Note: the PDK is modified. The flow below ran on ASAP7 with modified .lib files, in which the cells' delays, pin capacitances and power were randomly rescaled. The results are therefore not those of the original ASAP7. The other PDK files (.lef, .gds, wire RC) are unchanged.

--- src/rtl/fphub_mult_sched_pkg.sv ---
// Shared types and special-value constants for the HUB floating-point multiplier
// sequencer and its operand classifier.
package fphub_pkg;

    typedef enum logic [2:0] {
        SC_NONE     = 3'd0,
        SC_POS_INF  = 3'd1,
        SC_NEG_INF  = 3'd2,
        SC_POS_ZERO = 3'd3,
        SC_NEG_ZERO = 3'd4,
        SC_POS_ONE  = 3'd5,
        SC_NEG_ONE  = 3'd6
    } special_case_t;

    typedef enum logic [1:0] {
        ST_IDLE,
        ST_ISSUE,
        ST_WAIT,
        ST_HOLD
    } state_t;

    // Magnitudes are returned right-aligned in 64 bits; callers slice [e+m-1:0].
    function automatic logic [63:0] hub_inf(input int e, input int m);
        return (64'd1 << (e + m)) - 64'd1;
    endfunction

    function automatic logic [63:0] hub_zero(input int e, input int m);
        return 64'd0 << (e + m);
    endfunction

    function automatic logic [63:0] hub_one(input int e, input int m);
        return 64'd1 << (e + m - 1);
    endfunction

endpackage

--- src/rtl/fphub_mult_sched_detector.sv ---
// Classifies two HUB operands into special-case codes (inf, zero, one, none),
// each with its sign folded into the code.
module special_cases_detector
    import fphub_pkg::*;
#(
    parameter int M = 23,
    parameter int E = 8
) (
    input  logic [E+M:0] x,
    input  logic [E+M:0] y,
    output logic [2:0]   case_x,
    output logic [2:0]   case_y
);

    localparam logic [63:0]    INF64    = hub_inf(E, M);
    localparam logic [63:0]    ZERO64   = hub_zero(E, M);
    localparam logic [63:0]    ONE64    = hub_one(E, M);
    localparam logic [E+M-1:0] MAG_INF  = INF64[E+M-1:0];
    localparam logic [E+M-1:0] MAG_ZERO = ZERO64[E+M-1:0];
    localparam logic [E+M-1:0] MAG_ONE  = ONE64[E+M-1:0];

    logic [E+M:0] op   [2];
    logic [2:0]   code [2];

    assign op[0] = x;
    assign op[1] = y;

    for (genvar gi = 0; gi < 2; gi++) begin : g_cls
        logic         sgn;
        logic [E+M-1:0] mag;

        assign sgn = op[gi][E+M];
        assign mag = op[gi][E+M-1:0];
        assign code[gi] = (mag == MAG_INF)  ? (sgn ? SC_NEG_INF  : SC_POS_INF)  :
                          (mag == MAG_ZERO) ? (sgn ? SC_NEG_ZERO : SC_POS_ZERO) :
                          (mag == MAG_ONE)  ? (sgn ? SC_NEG_ONE  : SC_POS_ONE)  :
                                              SC_NONE;
    end

    assign case_x = code[0];
    assign case_y = code[1];

endmodule

--- src/rtl/fphub_mult_sched.sv ---
// Sequencer for the HUB multiplier: resolves special-case products locally and
// hands all other operand pairs to the multi-cycle core, with a hang timeout.
module fphub_mult_sched
    import fphub_pkg::*;
#(
    parameter int M       = 23,
    parameter int E       = 8,
    parameter int TIMEOUT = 64
) (
    input  logic         clk,
    input  logic         rst,
    input  logic         in_valid,
    output logic         in_ready,
    input  logic [E+M:0] X,
    input  logic [E+M:0] Y,
    output logic         mul_start,
    output logic [E+M:0] mul_x,
    output logic [E+M:0] mul_y,
    input  logic         mul_done,
    input  logic [E+M:0] mul_z,
    output logic         out_valid,
    input  logic         out_ready,
    output logic [E+M:0] Z,
    output logic         out_special,
    output logic         out_invalid,
    output logic         out_timeout,
    output logic [15:0]  special_cnt
);

    localparam int W  = E + M + 1;
    localparam int CW = $clog2(TIMEOUT + 1);

    localparam logic [63:0]    INF64    = hub_inf(E, M);
    localparam logic [63:0]    ZERO64   = hub_zero(E, M);
    localparam logic [E+M-1:0] MAG_INF  = INF64[E+M-1:0];
    localparam logic [E+M-1:0] MAG_ZERO = ZERO64[E+M-1:0];

    state_t          state_reg, state_next;
    logic [CW-1:0]   cnt_reg, cnt_inc;
    logic [W-1:0]    mul_x_reg, mul_y_reg, z_reg;
    logic            special_reg, invalid_reg, timeout_reg;
    logic [15:0]     special_cnt_reg;

    logic [2:0]      case_x, case_y;
    logic            x_inf, y_inf, x_zero, y_zero, x_one, y_one;
    logic            byp, byp_invalid, sign_xy, timeout_hit;
    logic [W-1:0]    byp_z;

    special_cases_detector #(.M(M), .E(E)) u_detect (
        .x      (X),
        .y      (Y),
        .case_x (case_x),
        .case_y (case_y)
    );

    assign x_inf  = (case_x == SC_POS_INF)  || (case_x == SC_NEG_INF);
    assign y_inf  = (case_y == SC_POS_INF)  || (case_y == SC_NEG_INF);
    assign x_zero = (case_x == SC_POS_ZERO) || (case_x == SC_NEG_ZERO);
    assign y_zero = (case_y == SC_POS_ZERO) || (case_y == SC_NEG_ZERO);
    assign x_one  = (case_x == SC_POS_ONE)  || (case_x == SC_NEG_ONE);
    assign y_one  = (case_y == SC_POS_ONE)  || (case_y == SC_NEG_ONE);
    assign sign_xy = X[W-1] ^ Y[W-1];

    // Ordered so that inf*0 is caught before the plain inf/zero rules.
    always_comb begin
        byp         = 1'b1;
        byp_invalid = 1'b0;
        byp_z       = '0;
        if ((x_inf && y_zero) || (x_zero && y_inf)) begin
            byp_z       = {1'b0, MAG_INF};
            byp_invalid = 1'b1;
        end else if (x_inf || y_inf) begin
            byp_z = {sign_xy, MAG_INF};
        end else if (x_zero || y_zero) begin
            byp_z = {sign_xy, MAG_ZERO};
        end else if (x_one) begin
            byp_z = {sign_xy, Y[W-2:0]};
        end else if (y_one) begin
            byp_z = {sign_xy, X[W-2:0]};
        end else begin
            byp = 1'b0;
        end
    end

    // A done pulse in the boundary cycle takes precedence over the timeout.
    assign cnt_inc     = cnt_reg + CW'(1);
    assign timeout_hit = (state_reg == ST_WAIT) && !mul_done && (cnt_inc == CW'(TIMEOUT - 1));

    always_comb begin
        state_next = state_reg;
        case (state_reg)
            ST_IDLE:  if (in_valid) state_next = byp ? ST_HOLD : ST_ISSUE;
            ST_ISSUE: state_next = ST_WAIT;
            ST_WAIT:  if (mul_done || timeout_hit) state_next = ST_HOLD;
            ST_HOLD:  if (out_ready) state_next = ST_IDLE;
            default:  state_next = ST_IDLE;
        endcase
    end

    always_ff @(posedge clk) begin
        if (rst) begin
            state_reg <= ST_IDLE;
        end else begin
            state_reg <= state_next;
        end
    end

    always_ff @(posedge clk) begin
        if (rst) begin
            cnt_reg         <= '0;
            mul_x_reg       <= '0;
            mul_y_reg       <= '0;
            z_reg           <= '0;
            special_reg     <= 1'b0;
            invalid_reg     <= 1'b0;
            timeout_reg     <= 1'b0;
            special_cnt_reg <= '0;
        end else begin
            case (state_reg)
                ST_IDLE: if (in_valid) begin
                    mul_x_reg   <= X;
                    mul_y_reg   <= Y;
                    z_reg       <= byp_z;
                    special_reg <= byp;
                    invalid_reg <= byp_invalid;
                    timeout_reg <= 1'b0;
                end
                ST_ISSUE: cnt_reg <= '0;
                ST_WAIT: begin
                    cnt_reg <= cnt_inc;
                    if (mul_done) begin
                        z_reg <= mul_z;
                    end else if (timeout_hit) begin
                        z_reg       <= '0;
                        timeout_reg <= 1'b1;
                    end
                end
                ST_HOLD: if (out_ready && special_reg && (special_cnt_reg != 16'hFFFF)) begin
                    special_cnt_reg <= special_cnt_reg + 16'd1;
                end
                default: ;
            endcase
        end
    end

    assign in_ready    = (state_reg == ST_IDLE);
    assign mul_start   = (state_reg == ST_ISSUE);
    assign out_valid   = (state_reg == ST_HOLD);
    assign mul_x       = mul_x_reg;
    assign mul_y       = mul_y_reg;
    assign Z           = z_reg;
    assign out_special = special_reg;
    assign out_invalid = invalid_reg;
    assign out_timeout = timeout_reg;
    assign special_cnt = special_cnt_reg;

endmodule

--- config.mk ---
export PLATFORM = asap7
export DESIGN_NAME = fphub_mult_sched
export DESIGN_NICKNAME = d
export VERILOG_FILES = /design/src/rtl/fphub_mult_sched_pkg.sv /design/src/rtl/fphub_mult_sched_detector.sv /design/src/rtl/fphub_mult_sched.sv
export SDC_FILE = /design/constraint.sdc
export NUM_CORES = 1
export LEC_CHECK = 0
export BUFFER_PORTS_ARGS = -buffer_cell BUFx2_ASAP7_75t_R
export CORE_MARGIN = 1.2
export CORE_UTILIZATION = 25
export CORNER = TC
export DETAILED_ROUTE_END_ITERATION = 8
export GPL_ROUTABILITY_DRIVEN = 0
export PLACE_DENSITY = 0.56
export SYNTH_ARGS = -nofsm -noshare
export SYNTH_HDL_FRONTEND = slang
export SYNTH_HIERARCHICAL = 1
export SYNTH_MINIMUM_KEEP_SIZE = 0
export SYNTH_SLANG_ARGS = --single-unit
export TC_NLDM_LIB_FILES = /design/modified/asap7sc7p5t_AO_RVT_TT_nldm_211120.lib /design/modified/asap7sc7p5t_INVBUF_RVT_TT_nldm_220122.lib /design/modified/asap7sc7p5t_OA_RVT_TT_nldm_211120.lib /design/modified/asap7sc7p5t_SIMPLE_RVT_TT_nldm_211120.lib /design/modified/asap7sc7p5t_SEQ_RVT_TT_nldm_220123.lib
--- constraint.sdc ---
# times in ps, capacitances in fF
create_clock -name clk -period 1330 [get_ports clk]
set_input_delay 133 -clock clk [delete_from_list [all_inputs] [get_ports clk]]
set_output_delay 133 -clock clk [all_outputs]
set_load 1 [all_outputs]
--- asap7_excerpts/config.mk ---
# From asap7/config.mk (excerpt)
# A value set with ?= is a default, which the design's own settings replace.
export DONT_USE_CELLS          = *x1p*_ASAP7* *xp*_ASAP7*
export DONT_USE_CELLS          += SDF* ICG*
export IO_PLACER_H             ?= M4
export IO_PLACER_V             ?= M5
export PLACE_DENSITY ?= 0.60
export MIN_ROUTING_LAYER       ?= M2
export MIN_CLK_ROUTING_LAYER   ?= M4
export MAX_ROUTING_LAYER       ?= M7
--- asap7_excerpts/tech.lef ---
# From asap7/lef/asap7_tech_1x_201209.lef (excerpt)
LAYER M1
  TYPE ROUTING ;
  DIRECTION VERTICAL ;
  PITCH 0.036 ;
  WIDTH 0.018 ;
END M1
LAYER M2
  TYPE ROUTING ;
  DIRECTION HORIZONTAL ;
  WIDTH 0.018 ;
  PITCH 0.045 0.036 ;
END M2
LAYER M3
  TYPE ROUTING ;
  DIRECTION VERTICAL ;
  PITCH 0.036 ;
  WIDTH 0.018 ;
END M3
LAYER M4
  TYPE ROUTING ;
  DIRECTION HORIZONTAL ;
  PITCH 0.048 ;
  WIDTH 0.024 ;
END M4
LAYER M5
  TYPE ROUTING ;
  DIRECTION VERTICAL ;
  PITCH 0.048 ;
  WIDTH 0.024 ;
END M5
LAYER M6
  TYPE ROUTING ;
  DIRECTION HORIZONTAL ;
  PITCH 0.064 ;
  WIDTH 0.032 ;
END M6
LAYER M7
  TYPE ROUTING ;
  DIRECTION VERTICAL ;
  PITCH 0.064 ;
  WIDTH 0.032 ;
  TYPE ROUTING ;
  DIRECTION VERTICAL ;
END M7
# From asap7/lef/asap7sc7p5t_28_R_1x_220121a.lef (excerpt)
SITE asap7sc7p5t
  CLASS CORE ;
  SIZE 0.054 BY 0.270 ;
END asap7sc7p5t
--- asap7_excerpts/setRC.tcl ---
# From asap7/setRC.tcl (excerpt)
# kohm/um and fF/um, for estimates until the routed wires are extracted.
set_layer_rc -layer M2 -resistance 4.62311E-02 -capacitance 1.84542E-01
set_layer_rc -layer M3 -resistance 3.63251E-02 -capacitance 1.53955E-01
set_layer_rc -layer M4 -resistance 2.03083E-02 -capacitance 1.89434E-01
set_layer_rc -layer M5 -resistance 1.93005E-02 -capacitance 1.71593E-01
set_layer_rc -layer M6 -resistance 1.18619E-02 -capacitance 1.76146E-01
set_layer_rc -layer M7 -resistance 1.25311E-02 -capacitance 1.47030E-01
set_wire_rc -signal -resistance 3.23151E-02 -capacitance 1.73323E-01
set_wire_rc -clock -resistance 5.13971E-02 -capacitance 1.44549E-01
--- asap7_excerpts/modified/cells.lib ---
/* modified .lib: these are not the original PDK's values */
/* Excerpt of the modified library that the flow read. It holds, for a selection of cell families,
   the type with the most total area after synthesis of run 1. It also covers part of the worst
   setup path after layout of run 1. Some of that path's arcs have their delay table, with only the
   index points near the path's slews and loads. Further tables are examples, with their first few
   index points only. Units and nominal conditions, the same in each file, are given once.
   Everything else is left out. */
/* /design/modified/asap7sc7p5t_AO_RVT_TT_nldm_211120.lib (modified) */
library (asap7sc7p5t_AO_RVT_TT_nldm_211120) {
  delay_model : table_lookup;
  capacitive_load_unit (1,ff);
  leakage_power_unit : "1pW";
  time_unit : "1ps";
  voltage_unit : "1V";
  nom_voltage : 0.7;
  lu_table_template (delay_template_7x7_x1) {
    variable_1 : input_net_transition;
    variable_2 : total_output_net_capacitance;
  }
  power_lut_template (power_template_7x7_x1) {
    variable_1 : input_transition_time;
    variable_2 : total_output_net_capacitance;
  }
  cell (AO22x1_ASAP7_75t_R) {
    area : 0.13122;
    leakage_power () {
      value : 74.579;
    }
    pin (Y) {
      direction : output;
      function : "(A1 * A2) + (B1 * B2)";
      timing () {
        related_pin : "A1";
        timing_sense : positive_unate;
        timing_type : combinational;
        cell_rise (delay_template_7x7_x1) {
          index_1 ("5, 10");
          index_2 ("0.72, 1.44, 2.88");
          values ( \
            "23.8174, 27.8846, 34.988", \
            "25.1591, 29.2234, 36.3268" \
          );
        }
      }
      internal_power () {
        related_pin : "B2";
        when : "(!A1 * !A2 * B1)";
        rise_power (power_template_7x7_x1) {
          index_1 ("5, 10, 20");
          index_2 ("0.72, 1.44");
          values ( \
            "0.181561, 0.189002", \
            "0.17661, 0.183291", \
            "0.168243, 0.172641" \
          );
        }
      }
    }
    pin (A1) {
      direction : input;
      capacitance : 0.369553;
    }
    pin (A2) {
      direction : input;
      capacitance : 0.40449;
    }
    pin (B1) {
      direction : input;
      capacitance : 0.392963;
    }
    pin (B2) {
      direction : input;
      capacitance : 0.419208;
    }
  }
}
/* /design/modified/asap7sc7p5t_INVBUF_RVT_TT_nldm_220122.lib (modified) */
library (asap7sc7p5t_INVBUF_RVT_TT_nldm_211120) {
  lu_table_template (delay_template_7x7_x1) {
    variable_1 : input_net_transition;
    variable_2 : total_output_net_capacitance;
  }
  cell (BUFx2_ASAP7_75t_R) {
    area : 0.0729;
    leakage_power () {
      value : 85.9484;
    }
    pin (Y) {
      direction : output;
      function : "A";
      timing () {
        related_pin : "A";
        timing_sense : positive_unate;
        timing_type : combinational;
        cell_fall (delay_template_7x7_x1) {
          index_1 ("5, 10");
          index_2 ("1.44, 2.88, 5.76");
          values ( \
            "25.4872, 29.6944, 36.9571", \
            "27.8129, 32.0501, 39.3136" \
          );
        }
      }
    }
    pin (A) {
      direction : input;
      capacitance : 0.523593;
    }
  }
  cell (INVx1_ASAP7_75t_R) {
    area : 0.04374;
    leakage_power () {
      value : 43.9966;
    }
    pin (Y) {
      direction : output;
      function : "!A";
      timing () {
        related_pin : "A";
        timing_sense : negative_unate;
        timing_type : combinational;
        cell_fall (delay_template_7x7_x1) {
          index_1 ("160, 320");
          index_2 ("2.88, 5.76");
          values ( \
            "71.4285, 102.603", \
            "94.322, 137.379" \
          );
        }
      }
    }
    pin (A) {
      direction : input;
      capacitance : 0.570334;
    }
  }
}
/* /design/modified/asap7sc7p5t_OA_RVT_TT_nldm_211120.lib (modified) */
library (asap7sc7p5t_OA_RVT_TT_nldm_211120) {
  lu_table_template (delay_template_7x7_x1) {
    variable_1 : input_net_transition;
    variable_2 : total_output_net_capacitance;
  }
  power_lut_template (power_template_7x7_x1) {
    variable_1 : input_transition_time;
    variable_2 : total_output_net_capacitance;
  }
  cell (OA31x2_ASAP7_75t_R) {
    area : 0.2187;
    leakage_power () {
      value : 196.856;
    }
    pin (Y) {
      direction : output;
      function : "(A1 * B1) + (A2 * B1) + (A3 * B1)";
      timing () {
        related_pin : "A2";
        timing_sense : positive_unate;
        timing_type : combinational;
        cell_rise (delay_template_7x7_x1) {
          index_1 ("10, 20, 40");
          index_2 ("1.44, 2.88, 5.76");
          values ( \
            "28.4913, 32.6049, 39.5328", \
            "31.6999, 35.7921, 42.7233", \
            "38.1012, 42.1847, 49.1275" \
          );
        }
      }
      internal_power () {
        related_pin : "B1";
        when : "(!A1 * !A2 * A3)";
        rise_power (power_template_7x7_x1) {
          index_1 ("5, 10");
          index_2 ("1.44, 2.88, 5.76");
          values ( \
            "0.235539, 0.244333, 0.255441", \
            "0.232238, 0.241265, 0.252295" \
          );
        }
      }
    }
    pin (A1) {
      direction : input;
      capacitance : 0.881756;
    }
    pin (A2) {
      direction : input;
      capacitance : 0.886317;
    }
    pin (A3) {
      direction : input;
      capacitance : 1.06364;
    }
    pin (B1) {
      direction : input;
      capacitance : 0.5018;
    }
  }
}
/* /design/modified/asap7sc7p5t_SIMPLE_RVT_TT_nldm_211120.lib (modified) */
library (asap7sc7p5t_SIMPLE_RVT_TT_nldm_211120) {
  lu_table_template (delay_template_7x7_x1) {
    variable_1 : input_net_transition;
    variable_2 : total_output_net_capacitance;
  }
  cell (AND2x2_ASAP7_75t_R) {
    area : 0.08748;
    pin (Y) {
      direction : output;
      function : "(A * B)";
      timing () {
        related_pin : "A";
        timing_sense : positive_unate;
        timing_type : combinational;
        cell_rise (delay_template_7x7_x1) {
          index_1 ("20, 40, 80");
          index_2 ("11.52, 23.04, 46.08");
          values ( \
            "75.7387, 114.525, 191.707", \
            "82.5384, 121.335, 198.516", \
            "92.313, 131.291, 208.392" \
          );
        }
      }
    }
    pin (A) {
      direction : input;
      capacitance : 0.434993;
    }
    pin (B) {
      direction : input;
      capacitance : 0.47369;
    }
  }
  cell (AND3x1_ASAP7_75t_R) {
    area : 0.08748;
    leakage_power () {
      value : 117.889;
    }
    pin (Y) {
      direction : output;
      function : "(A * B * C)";
    }
    pin (A) {
      direction : input;
      capacitance : 0.53078;
    }
    pin (B) {
      direction : input;
      capacitance : 0.497714;
    }
    pin (C) {
      direction : input;
      capacitance : 0.497061;
    }
  }
  cell (NAND2x1_ASAP7_75t_R) {
    area : 0.08748;
    leakage_power () {
      value : 112.22;
    }
    pin (Y) {
      direction : output;
      function : "(!A) + (!B)";
    }
    pin (A) {
      direction : input;
      capacitance : 1.0595;
    }
    pin (B) {
      direction : input;
      capacitance : 1.05965;
    }
  }
  cell (NAND3x1_ASAP7_75t_R) {
    area : 0.16038;
    pin (Y) {
      direction : output;
      function : "(!A) + (!B) + (!C)";
      timing () {
        related_pin : "C";
        timing_sense : negative_unate;
        timing_type : combinational;
        cell_rise (delay_template_7x7_x1) {
          index_1 ("40, 80, 160");
          index_2 ("0.72, 1.44, 2.88");
          values ( \
            "30.617, 34.6244, 41.5762", \
            "42.3186, 47.7618, 57.0102", \
            "59.2247, 66.241, 79.373" \
          );
        }
      }
    }
    pin (A) {
      direction : input;
      capacitance : 1.38413;
    }
    pin (B) {
      direction : input;
      capacitance : 1.34855;
    }
    pin (C) {
      direction : input;
      capacitance : 1.29256;
    }
  }
  cell (NOR2x1_ASAP7_75t_R) {
    area : 0.08748;
    leakage_power () {
      value : 68.1121;
    }
    pin (Y) {
      direction : output;
      function : "(!A * !B)";
      timing () {
        related_pin : "B";
        timing_sense : negative_unate;
        timing_type : combinational;
        cell_rise (delay_template_7x7_x1) {
          index_1 ("20, 40");
          index_2 ("0.72, 1.44");
          values ( \
            "15.9613, 20.5728", \
            "20.3783, 26.5381" \
          );
        }
      }
    }
    pin (A) {
      direction : input;
      capacitance : 0.86117;
    }
    pin (B) {
      direction : input;
      capacitance : 0.874775;
    }
  }
  cell (OR4x1_ASAP7_75t_R) {
    area : 0.10206;
    leakage_power () {
      value : 69.285;
    }
    pin (Y) {
      direction : output;
      function : "(A) + (B) + (C) + (D)";
      timing () {
        related_pin : "C";
        timing_sense : positive_unate;
        timing_type : combinational;
        cell_fall (delay_template_7x7_x1) {
          index_1 ("5, 10, 20");
          index_2 ("1.44, 2.88");
          values ( \
            "43.6403, 50.8519", \
            "44.7912, 51.9926", \
            "47.0113, 54.1932" \
          );
        }
      }
    }
    pin (A) {
      direction : input;
      capacitance : 0.751181;
    }
    pin (B) {
      direction : input;
      capacitance : 0.695337;
    }
    pin (C) {
      direction : input;
      capacitance : 0.690199;
    }
    pin (D) {
      direction : input;
      capacitance : 0.714712;
    }
  }
  cell (XNOR2x2_ASAP7_75t_R) {
    area : 0.16038;
    leakage_power () {
      value : 144.288;
    }
    pin (Y) {
      direction : output;
      function : "(A * B) + (!A * !B)";
      timing () {
        related_pin : "A";
        timing_sense : positive_unate;
        timing_type : combinational;
        when : "B";
        cell_rise (delay_template_7x7_x1) {
          index_1 ("5, 10");
          index_2 ("1.44, 2.88");
          values ( \
            "24.5785, 28.7265", \
            "25.8744, 30.0219" \
          );
        }
      }
    }
    pin (A) {
      direction : input;
      capacitance : 0.797577;
    }
    pin (B) {
      direction : input;
      capacitance : 0.771085;
    }
  }
}
/* /design/modified/asap7sc7p5t_SEQ_RVT_TT_nldm_220123.lib (modified) */
library (asap7sc7p5t_SEQ_RVT_TT_nldm_220123) {
  lu_table_template (delay_template_7x7) {
    variable_1 : input_net_transition;
    variable_2 : total_output_net_capacitance;
  }
  power_lut_template (passive_power_template_7x1) {
    variable_1 : input_transition_time;
  }
  cell (DFFHQNx1_ASAP7_75t_R) {
    area : 0.2916;
    leakage_power () {
      value : 259.603;
    }
    pin (QN) {
      direction : output;
      function : "IQN";
      timing () {
        related_pin : "CLK";
        timing_sense : non_unate;
        timing_type : rising_edge;
        cell_rise (delay_template_7x7) {
          index_1 ("5, 10, 20");
          index_2 ("0.72, 1.44, 2.88");
          values ( \
            "53.9184, 59.5223, 68.6491", \
            "55.903, 61.5132, 70.642", \
            "59.65, 65.2618, 74.3896" \
          );
        }
      }
    }
    pin (CLK) {
      direction : input;
      capacitance : 0.394031;
      internal_power () {
        when : "(!D * !QN)";
        fall_power (passive_power_template_7x1) {
          index_1 ("5, 10");
          values ( \
            "0.625482, 0.621741" \
          );
        }
      }
    }
    pin (D) {
      direction : input;
      capacitance : 0.463822;
    }
    ff (IQN,IQNN) {
      clocked_on : "CLK";
      next_state : "!D";
    }
  }
}
(results with the modified .lib)
Use of the excerpt's cells after synthesis of run 1
- cells by type (cell type ; number ; area (um^2)):
    DFFHQNx1 ; 124 ; 36.158
    AO22x1 ; 67 ; 8.792
    OA31x2 ; 31 ; 6.780
    AND3x1 ; 76 ; 6.648
    INVx1 ; 130 ; 5.686
    AND2x2 ; 39 ; 3.412
    BUFx2 ; 45 ; 3.280
    OR4x1 ; 26 ; 2.654
    NAND2x1 ; 17 ; 1.487
    NOR2x1 ; 11 ; 0.962
    NAND3x1 ; 4 ; 0.642
    XNOR2x2 ; 4 ; 0.642
    types not in the excerpt (19) ; 178 ; 19.683
    all cells ; 752 ; 96.826

Slew, load and delay along the final worst setup path of run 1
Loads are pin plus wire capacitance. Wire resistance can move a delay away from a plain table lookup.
- path kind: input to register
- input arrival: 133.0 ps
- arc by arc (cell type ; timing arc ; transitions ; wire delay to the input (ps) ; input slew (ps) ; fanout ; load capacitance (fF) ; cell delay (ps) ; output arrival (ps)):
    BUFx2 ; A -> Y ; fall -> fall ; 0.1 ; 0.3 ; 4 ; 4.02 ; 29.9 ; 163.0
    OR4x2 ; D -> Y ; fall -> fall ; 0.9 ; 26.4 ; 1 ; 0.78 ; 51.5 ; 215.4
    OR4x1 ; C -> Y ; fall -> fall ; 0.1 ; 15.7 ; 2 ; 2.48 ; 51.1 ; 266.5
    NOR2x1 ; B -> Y ; fall -> rise ; 0.4 ; 29.4 ; 2 ; 1.40 ; 23.0 ; 289.9
    AND2x2 ; A -> Y ; rise -> rise ; 0.1 ; 28.1 ; 35 ; 23.19 ; 114.9 ; 405.0
    INVx1 ; A -> Y ; rise -> fall ; 5.5 ; 190.7 ; 3 ; 3.32 ; 80.8 ; 491.3
    NAND3x1 ; C -> Y ; fall -> rise ; 0.3 ; 99.0 ; 2 ; 1.35 ; 51.4 ; 543.0
    AND3x1 ; B -> Y ; rise -> rise ; 0.1 ; 49.5 ; 9 ; 5.47 ; 88.6 ; 631.7
    BUFx3 ; A -> Y ; rise -> rise ; 1.1 ; 94.3 ; 23 ; 12.78 ; 68.2 ; 700.9
    OA211x2 ; C -> Y ; rise -> rise ; 5.0 ; 64.4 ; 1 ; 2.01 ; 39.6 ; 745.5
    OA31x2 ; A2 -> Y ; rise -> rise ; 0.4 ; 20.2 ; 1 ; 0.50 ; 29.1 ; 775.0
- data arrival time: 775.0 ps
- required time: 1428.3 ps
- path slack: 653.3 ps

(results with the modified .lib)
==> flow_summary.json, run 1 <==
{
  "status": "finished clean",
  "setup_tns_ps": 0,
  "synthArstFlopShare_pct": 0,
  "synth.avg_cell_area_um2": 0.129,
  "vias": 7825,
  "grt_max_degree": 68,
  "synthesis.nets": 853,
  "cts.repair.resized": 0,
  "drc": 0,
  "fp.dieH_um": 22.1,
  "crit_fanout": 35,
  "cts_buffers": 17,
  "hpwl_mm": 2.39,
  "skew_ps": 9.50,
  "setup_violations": 0,
  "wl_per_cell_um": 2.78,
  "overflow": 0,
  "synth_cells": 752,
  "clkSinkCount": 124,
  "cts_setup_buffers": 0,
  "hold_buffers": 0,
  "end_kind": "flop",
  "core-area_um2": 381,
  "first_global_vias": 7130,
  "finalCriticalPeriod_ps": 677,
  "yosys-top-cells-area": "DFFHQNx1 37%, AO22x1 9.1%, OA31x2 7.0%",
  "synth_common_cells": "130 x INVx1, 124 x DFFHQNx1, 76 x AND3x1",
  "fp.dieW_um": 22.1,
  "grt_use_total_pct": 7.43,
  "yosysWarnings": 33,
  "antenna_cells": 0,
  "cts_tree": "done",
  "drtPass1Iterations": 4,
  "clk_latency_ps": 123,
  "register_area_um2": 36.2,
  "cpLargestDelayFamily": "simple AND/OR/NAND/NOR gates",
  "ant_nets": 0,
  "die_area_um2": 488,
  "grt_pass1_wl_mm": 4.34,
  "synth_area_leader_cell": "DFFHQNx1",
  "rsz0062_at_grt": "false",
  "leakagePower_nw": 97.4,
  "design_area_um2": 119,
  "multiInputGateArea_um2": 50.3,
  "synth_cell_types": 31,
  "synth-seq-cells": 124,
  "fillCellCount": 1784,
  "layout-drive-gt1-share_pct": 41.6,
  "hold-worst-slack_ps": 44.3,
  "fin_crit_sh_pct": 50.9,
  "via_per_inst": 7.15,
  "clock_path_buffers": 2,
  "h-tree-depth": 4,
  "initial_utilization_pct": 25.4,
  "worstMarginPinSlew_ps": 256,
  "cts.clk_slew.worst_paths_ps": 22,
  "ys_seq_area_share_pct": 37.3,
  "ys.flop_type": "DFFHQNx1",
  "crit_chain": "BUFx2, OR4x2, OR4x1, NOR2x1, AND2x2, INVx1, NAND3x1, AND3x1, BUFx3, OA211x2, OA31x2",
  "slew_violations": 0,
  "cpPeakStageDelay_ps": 115,
  "powerDensity_nw_per_um2": 3230,
  "finalWirelength_mm": 3.04,
  "rows": 72,
  "hold_class": "in -> reg",
  "cap_violations": 0,
  "peakVddDrop_uv": 948,
  "fin_nets": 1038,
  "fmax_ghz": 1.48,
  "placed_area_um2": 113,
  "port_buffers": 218,
  "pin_count": 219,
  "crit_slowest_cell": "AND2x2",
  "syn_to_final_growth_pct": 22.5,
  "cp.buffers_inverters": 3,
  "worstPathArrival_ps": 775,
  "critical_path.startpoint_type": "primary input",
  "synth_area_um2": 96.8,
  "hold_viol": 0,
  "drt_iter0_drc": 110,
  "synth_most_common_cell": "INVx1",
  "yosysTopAreaCellShare_pct": 37.3,
  "cp.required_ps": 1428,
  "cts.root.buffer_cell": "BUFx4",
  "critical_path_class": "in -> reg",
  "slew_headroom_pct": 20.1
}
stage by stage:
step	power [mW]	util, %	std cells	setup slack (ps)
floorplan	0.180	-	752	718
global placement	0.206	29.6	1062	551
detailed placement	0.206	29.6	1062	541
CTS	0.387	31.1	1094	668
global route	0.394	31.1	1094	648
finish	0.383	31.1	1094	653
cells in the final DEF (no fill, tap or decap), types with 7 or more instances in the layout:
master / instances
AND2x2: 39
INVx1: 130
AND5x1: 7
NAND2x1: 17
OR2x2: 13
OR3x1: 20
OA211x2: 35
BUFx10: 18
NOR2x1: 11
OA21x2: 10
OR4x1: 26
AND3x1: 76
DFFHQNx1: 124
AND4x1: 12
AO22x1: 67
AOI21x1: 39
BUFx2: 217
OA31x2: 31
area by class of cell:
type,count,share of cell area [%]
well taps,144,3.54
clock inverters,11,1.04
clock buffers,21,3.92
repair buffers,223,13.8
multi-input cells,441,42.4
flip-flops and latches,124,30.5
inverters,130,4.79
cells by family after synthesis:
group / Yosys count / share of synthesized area (%)
compound gates: 201 / 28.3
xor+xnor: 6 / 0.994
buf+inv: 187 / 10.7
flops: 124 / 37.3
simple gates: 234 / 22.7
per-layer routing:
metal	vias to the layer above	track usage (%)	wire length [um]
M1	3004	-	-
M2	4159	17.0	1260
M3	540	12.7	1260
M4	120	4.01	354
M5	2	3.18	168
M6	0	0	0
M7	-	0	0
where the power goes:
group | total (mW) | switching (mW) | internal (mW)
registers | 0.137 | 0.00435 | 0.133
logic | 0.0629 | 0.0255 | 0.0373
clock network | 0.183 | 0.0477 | 0.136
total | 0.383 | 0.0775 | 0.306
path summary, 6_finish.rpt:
path,from,to,slack (ps),cells past startpoint
setup / recovery,X[29],Z[11],653,11
hold / removal,X[18],mul_x[18],44,2
setup reg to reg,state_reg[0],Z[30],806,4
hold reg to reg,special_cnt[15],special_cnt[14],60,1
(Power assumes the default switching activity.)
==> inputs of run 2 (changes only) <==
--- a/config.mk
+++ b/config.mk
@@ -5,6 +5,7 @@
 export SDC_FILE = /design/constraint.sdc
 export NUM_CORES = 1
 export LEC_CHECK = 0
+export ABC_AREA = 1
 export BUFFER_PORTS_ARGS = -buffer_cell BUFx2_ASAP7_75t_R
 export CORE_MARGIN = 1.2
 export CORE_UTILIZATION = 25
==> constraint.sdc (replaced) <==
# times in ps, capacitances in fF
create_clock -name clk -period 560 [get_ports clk]
set_input_delay 56 -clock clk [delete_from_list [all_inputs] [get_ports clk]]
set_output_delay 56 -clock clk [all_outputs]
set_load 1 [all_outputs]
(results with the modified .lib)
==> run 2 against run 1 <==
Net effect: area after synthesis rose by 23%; routed wire length is 6.7% higher; clock power increased to 3.2 times the previous value; design area is 29% higher; critical path type unchanged; largest cell class unchanged.
==> flow_summary.json, run 2 <==
{
  "status": "finished clean",
  "hold_end": "mul_y[21]",
  "pin_count": 219,
  "peakVddDrop_uv": 4230,
  "antenna_cells": 0,
  "syn_to_final_growth_pct": 27.8,
  "worstMarginPinSlew_ps": 210,
  "skew_ps": 7.84,
  "fmax_ghz": 2.02,
  "clockPowerShare_pct": 46.4,
  "synth_cell_types": 35,
  "synthArstFlopShare_pct": 0,
  "final_common_cell": "BUFx2",
  "ys.flop_type": "DFFHQNx1",
  "synth_area_um2": 120,
  "placed_area_um2": 137,
  "dp.cells": 1339,
  "cp.buffers_inverters": 5,
  "ys_seq_area_share_pct": 30.3,
  "drtPass1Iterations": 3,
  "synth-seq-cells": 124,
  "via_per_inst": 6.23,
  "crit_slowest_cell": "BUFx3",
  "rows": 80,
  "synth.avg_cell_area_um2": 0.120,
  "fillCellCount": 2223,
  "grt_use_total_pct": 6.82,
  "h-tree-depth": 4,
  "port_buffers": 218,
  "p_switching_mw": 0.292,
  "hold_buffers": 103,
  "leakagePower_nw": 117,
  "powerDensity_nw_per_um2": 8280,
  "clk_latency_ps": 114,
  "finalCoreUtilization_pct": 32.4,
  "rrSetupSlack_ps": 111,
  "power.internal_mw": 0.973,
  "rsz0062_at_grt": "false",
  "m2Wirelength_mm": 1.34,
  "fin_nets": 1405,
  "clkSinkCount": 124,
  "fp.dieH_um": 24.3,
  "worstPathArrival_ps": 583,
  "slew_violations": 0,
  "cap_violations": 0,
  "p_seq_share_pct": 28.1,
  "rr_worst_depth": 7,
  "die_area_um2": 589,
  "grt_max_degree": 68,
  "core-area_um2": 471,
  "setup_violations": 0,
  "design_area_um2": 153,
  "crit_chain": "BUFx2, BUFx2, BUFx2, NOR2x1, NAND2x1, NOR2x2, NAND2x2, NOR2x2, OAI21x1, NAND2x1, OAI21x1, AOI21x1, BUFx3, OR2x2, NOR2x1, NAND3x1, NAND3x1, AOI21x1, BUFx2",
  "drc": 0,
  "wl_m4_um": 256,
  "critical_path_class": "in -> reg",
  "cpLargestDelayFamily": "simple AND/OR/NAND/NOR gates",
  "crit_fanout": 21,
  "hold_path_depth": 3,
  "clock_path_buffers": 2,
  "critical_path.startpoint_type": "primary input",
  "yosysTopAreaCellShare_pct": 30.3,
  "slew_headroom_pct": 34.2,
  "cts.repair.resized": 0,
  "cts_tree": "done",
  "initial_utilization_pct": 25.4,
  "drt_iter0_drc": 100,
  "end_kind": "flop",
  "switching_share_pct": 23.1,
  "cts.root.buffer_cell": "BUFx8",
  "finalNonFillerCells": 1477,
  "cts_buffers": 17,
  "m3_length_mm": 1.48,
  "yosys-top-cells-area": "DFFHQNx1 30%, OAI21x1 12%, NAND2x1 10%",
  "final_cell_mix": "324 x BUFx2, 156 x INVx1, 136 x NAND2x1",
  "synth_area_leader_cell": "DFFHQNx1",
  "setup_tns_ps": 0,
  "cp.required_ps": 649,
  "cpMostUsedCell": "BUFx2",
  "timing.rr.end": "Z[1]",
  "cpPeakStageDelay_ps": 79,
  "finalCriticalPeriod_ps": 494,
  "hold_class": "in -> reg",
  "layout-drive-gt1-share_pct": 36.9,
  "rr_startpoint": "state_reg[0]",
  "synth_most_common_cell": "INVx1",
  "hold_viol": 0,
  "wl_per_cell_um": 2.20,
  "vias": 9201,
  "overflow": 0,
  "fin_crit_sh_pct": 88.2,
  "min_from": "Y[21]",
  "synth_common_cells": "158 x INVx1, 136 x NAND2x1, 124 x DFFHQNx1",
  "hpwl_mm": 2.54,
  "fp.dieW_um": 24.3,
  "first_global_vias": 8865,
  "cts_setup_buffers": 0,
  "finalWirelength_mm": 3.24,
  "ant_nets": 0,
  "cts.clk_slew.worst_paths_ps": 17,
  "synth_cells": 999,
  "grt_pass1_wl_mm": 4.91,
  "yosysWarnings": 33,
  "synthesis.nets": 1100,
  "comb_power_share_pct": 25.5
}
-- run 2: cell types whose count changed in the layout (fill, tap and decap cells not counted), moves of 36 or more --
cell / previous run / this run
AND3x1: 76 / 2
NAND2x1: 17 / 136
NOR2x2: 0 / 53
AND2x2: 39 / 3
NOR2x1: 11 / 116
BUFx2: 217 / 324
OAI21x1: 6 / 120
-- run 2: stage by stage --
step / hold WS [ps] / total power [mW] / setup slack [ps]
3_3_place_gp: 68.2 / 0.674 / 12.1
3_5_place_dp: 69.4 / 0.674 / 9.03
5_1_grt: 0.0688 / 1.30 / 45.8
4_1_cts: 0.0652 / 1.28 / 72.5
2_1_floorplan: 63.4 / 0.580 / 93.8
6_report: 4.62 / 1.26 / 66.0
-- run 2: worst max path at each step --
stage | startpoint | to | cells after the start
after floorplan | X[20] | Z[13] | 17
after global placement | X[0] | Z[4] | 17
after detailed placement | X[0] | Z[4] | 17
after CTS | X[0] | state_reg[1] | 18
after global routing | X[9] | state_reg[1] | 19
final | X[9] | state_reg[1] | 19
-- run 2: power groups by stage --
stage | sequential [mW] | clock, mW | combinational (mW)
after global routing | 0.357 | 0.605 | 0.342
after global placement | 0.366 | 0 | 0.307
after CTS | 0.356 | 0.594 | 0.327
after detailed placement | 0.366 | 0 | 0.308
after floorplan | 0.364 | 0 | 0.216
final | 0.356 | 0.587 | 0.322
-- run 2: final cells by class --
class	count	area, um^2	share of cell area [%]
Multi-Input combinational cell	646	70.8	46.4
Sequential cell	124	36.2	23.7
Timing Repair Buffer	341	25.6	16.7
Inverter	174	7.96	5.21
Clock buffer	25	7.00	4.58
Tap cell	160	4.67	3.05
Clock inverter	7	0.554	0.363
-- run 2: layer usage --
metal  track usage (%)  vias to the layer above  share of wire [%]
M3                12.7                      416                 46
M4                3.24                      148                7.9
M6                   0                        0                  0
M5                2.52                        0                5.1
M1                   -                     3776                  -
M7                   0                        -                  0
M2                15.1                     4861                 41
-- run 2: worst register-to-register path, stage delays in order (launching register included) --
cell and delay (ps):
DFFHQNx1 105, INVx2 34, OR3x1 43, INVx1 30, AOI21x1 35, NAND2x2 98
NOR2x1 66, NOR2x2 21
-- run 2: logic make-up after synthesis --
family / after synthesis / share of synthesized area, %
DFF: 124 / 30.3
xor gates and xnor gates: 10 / 1.34
AOI/OAI and AO/OA: 252 / 25.3
buffers and inverters: 229 / 10.5
and+or+nand+nor: 384 / 32.6
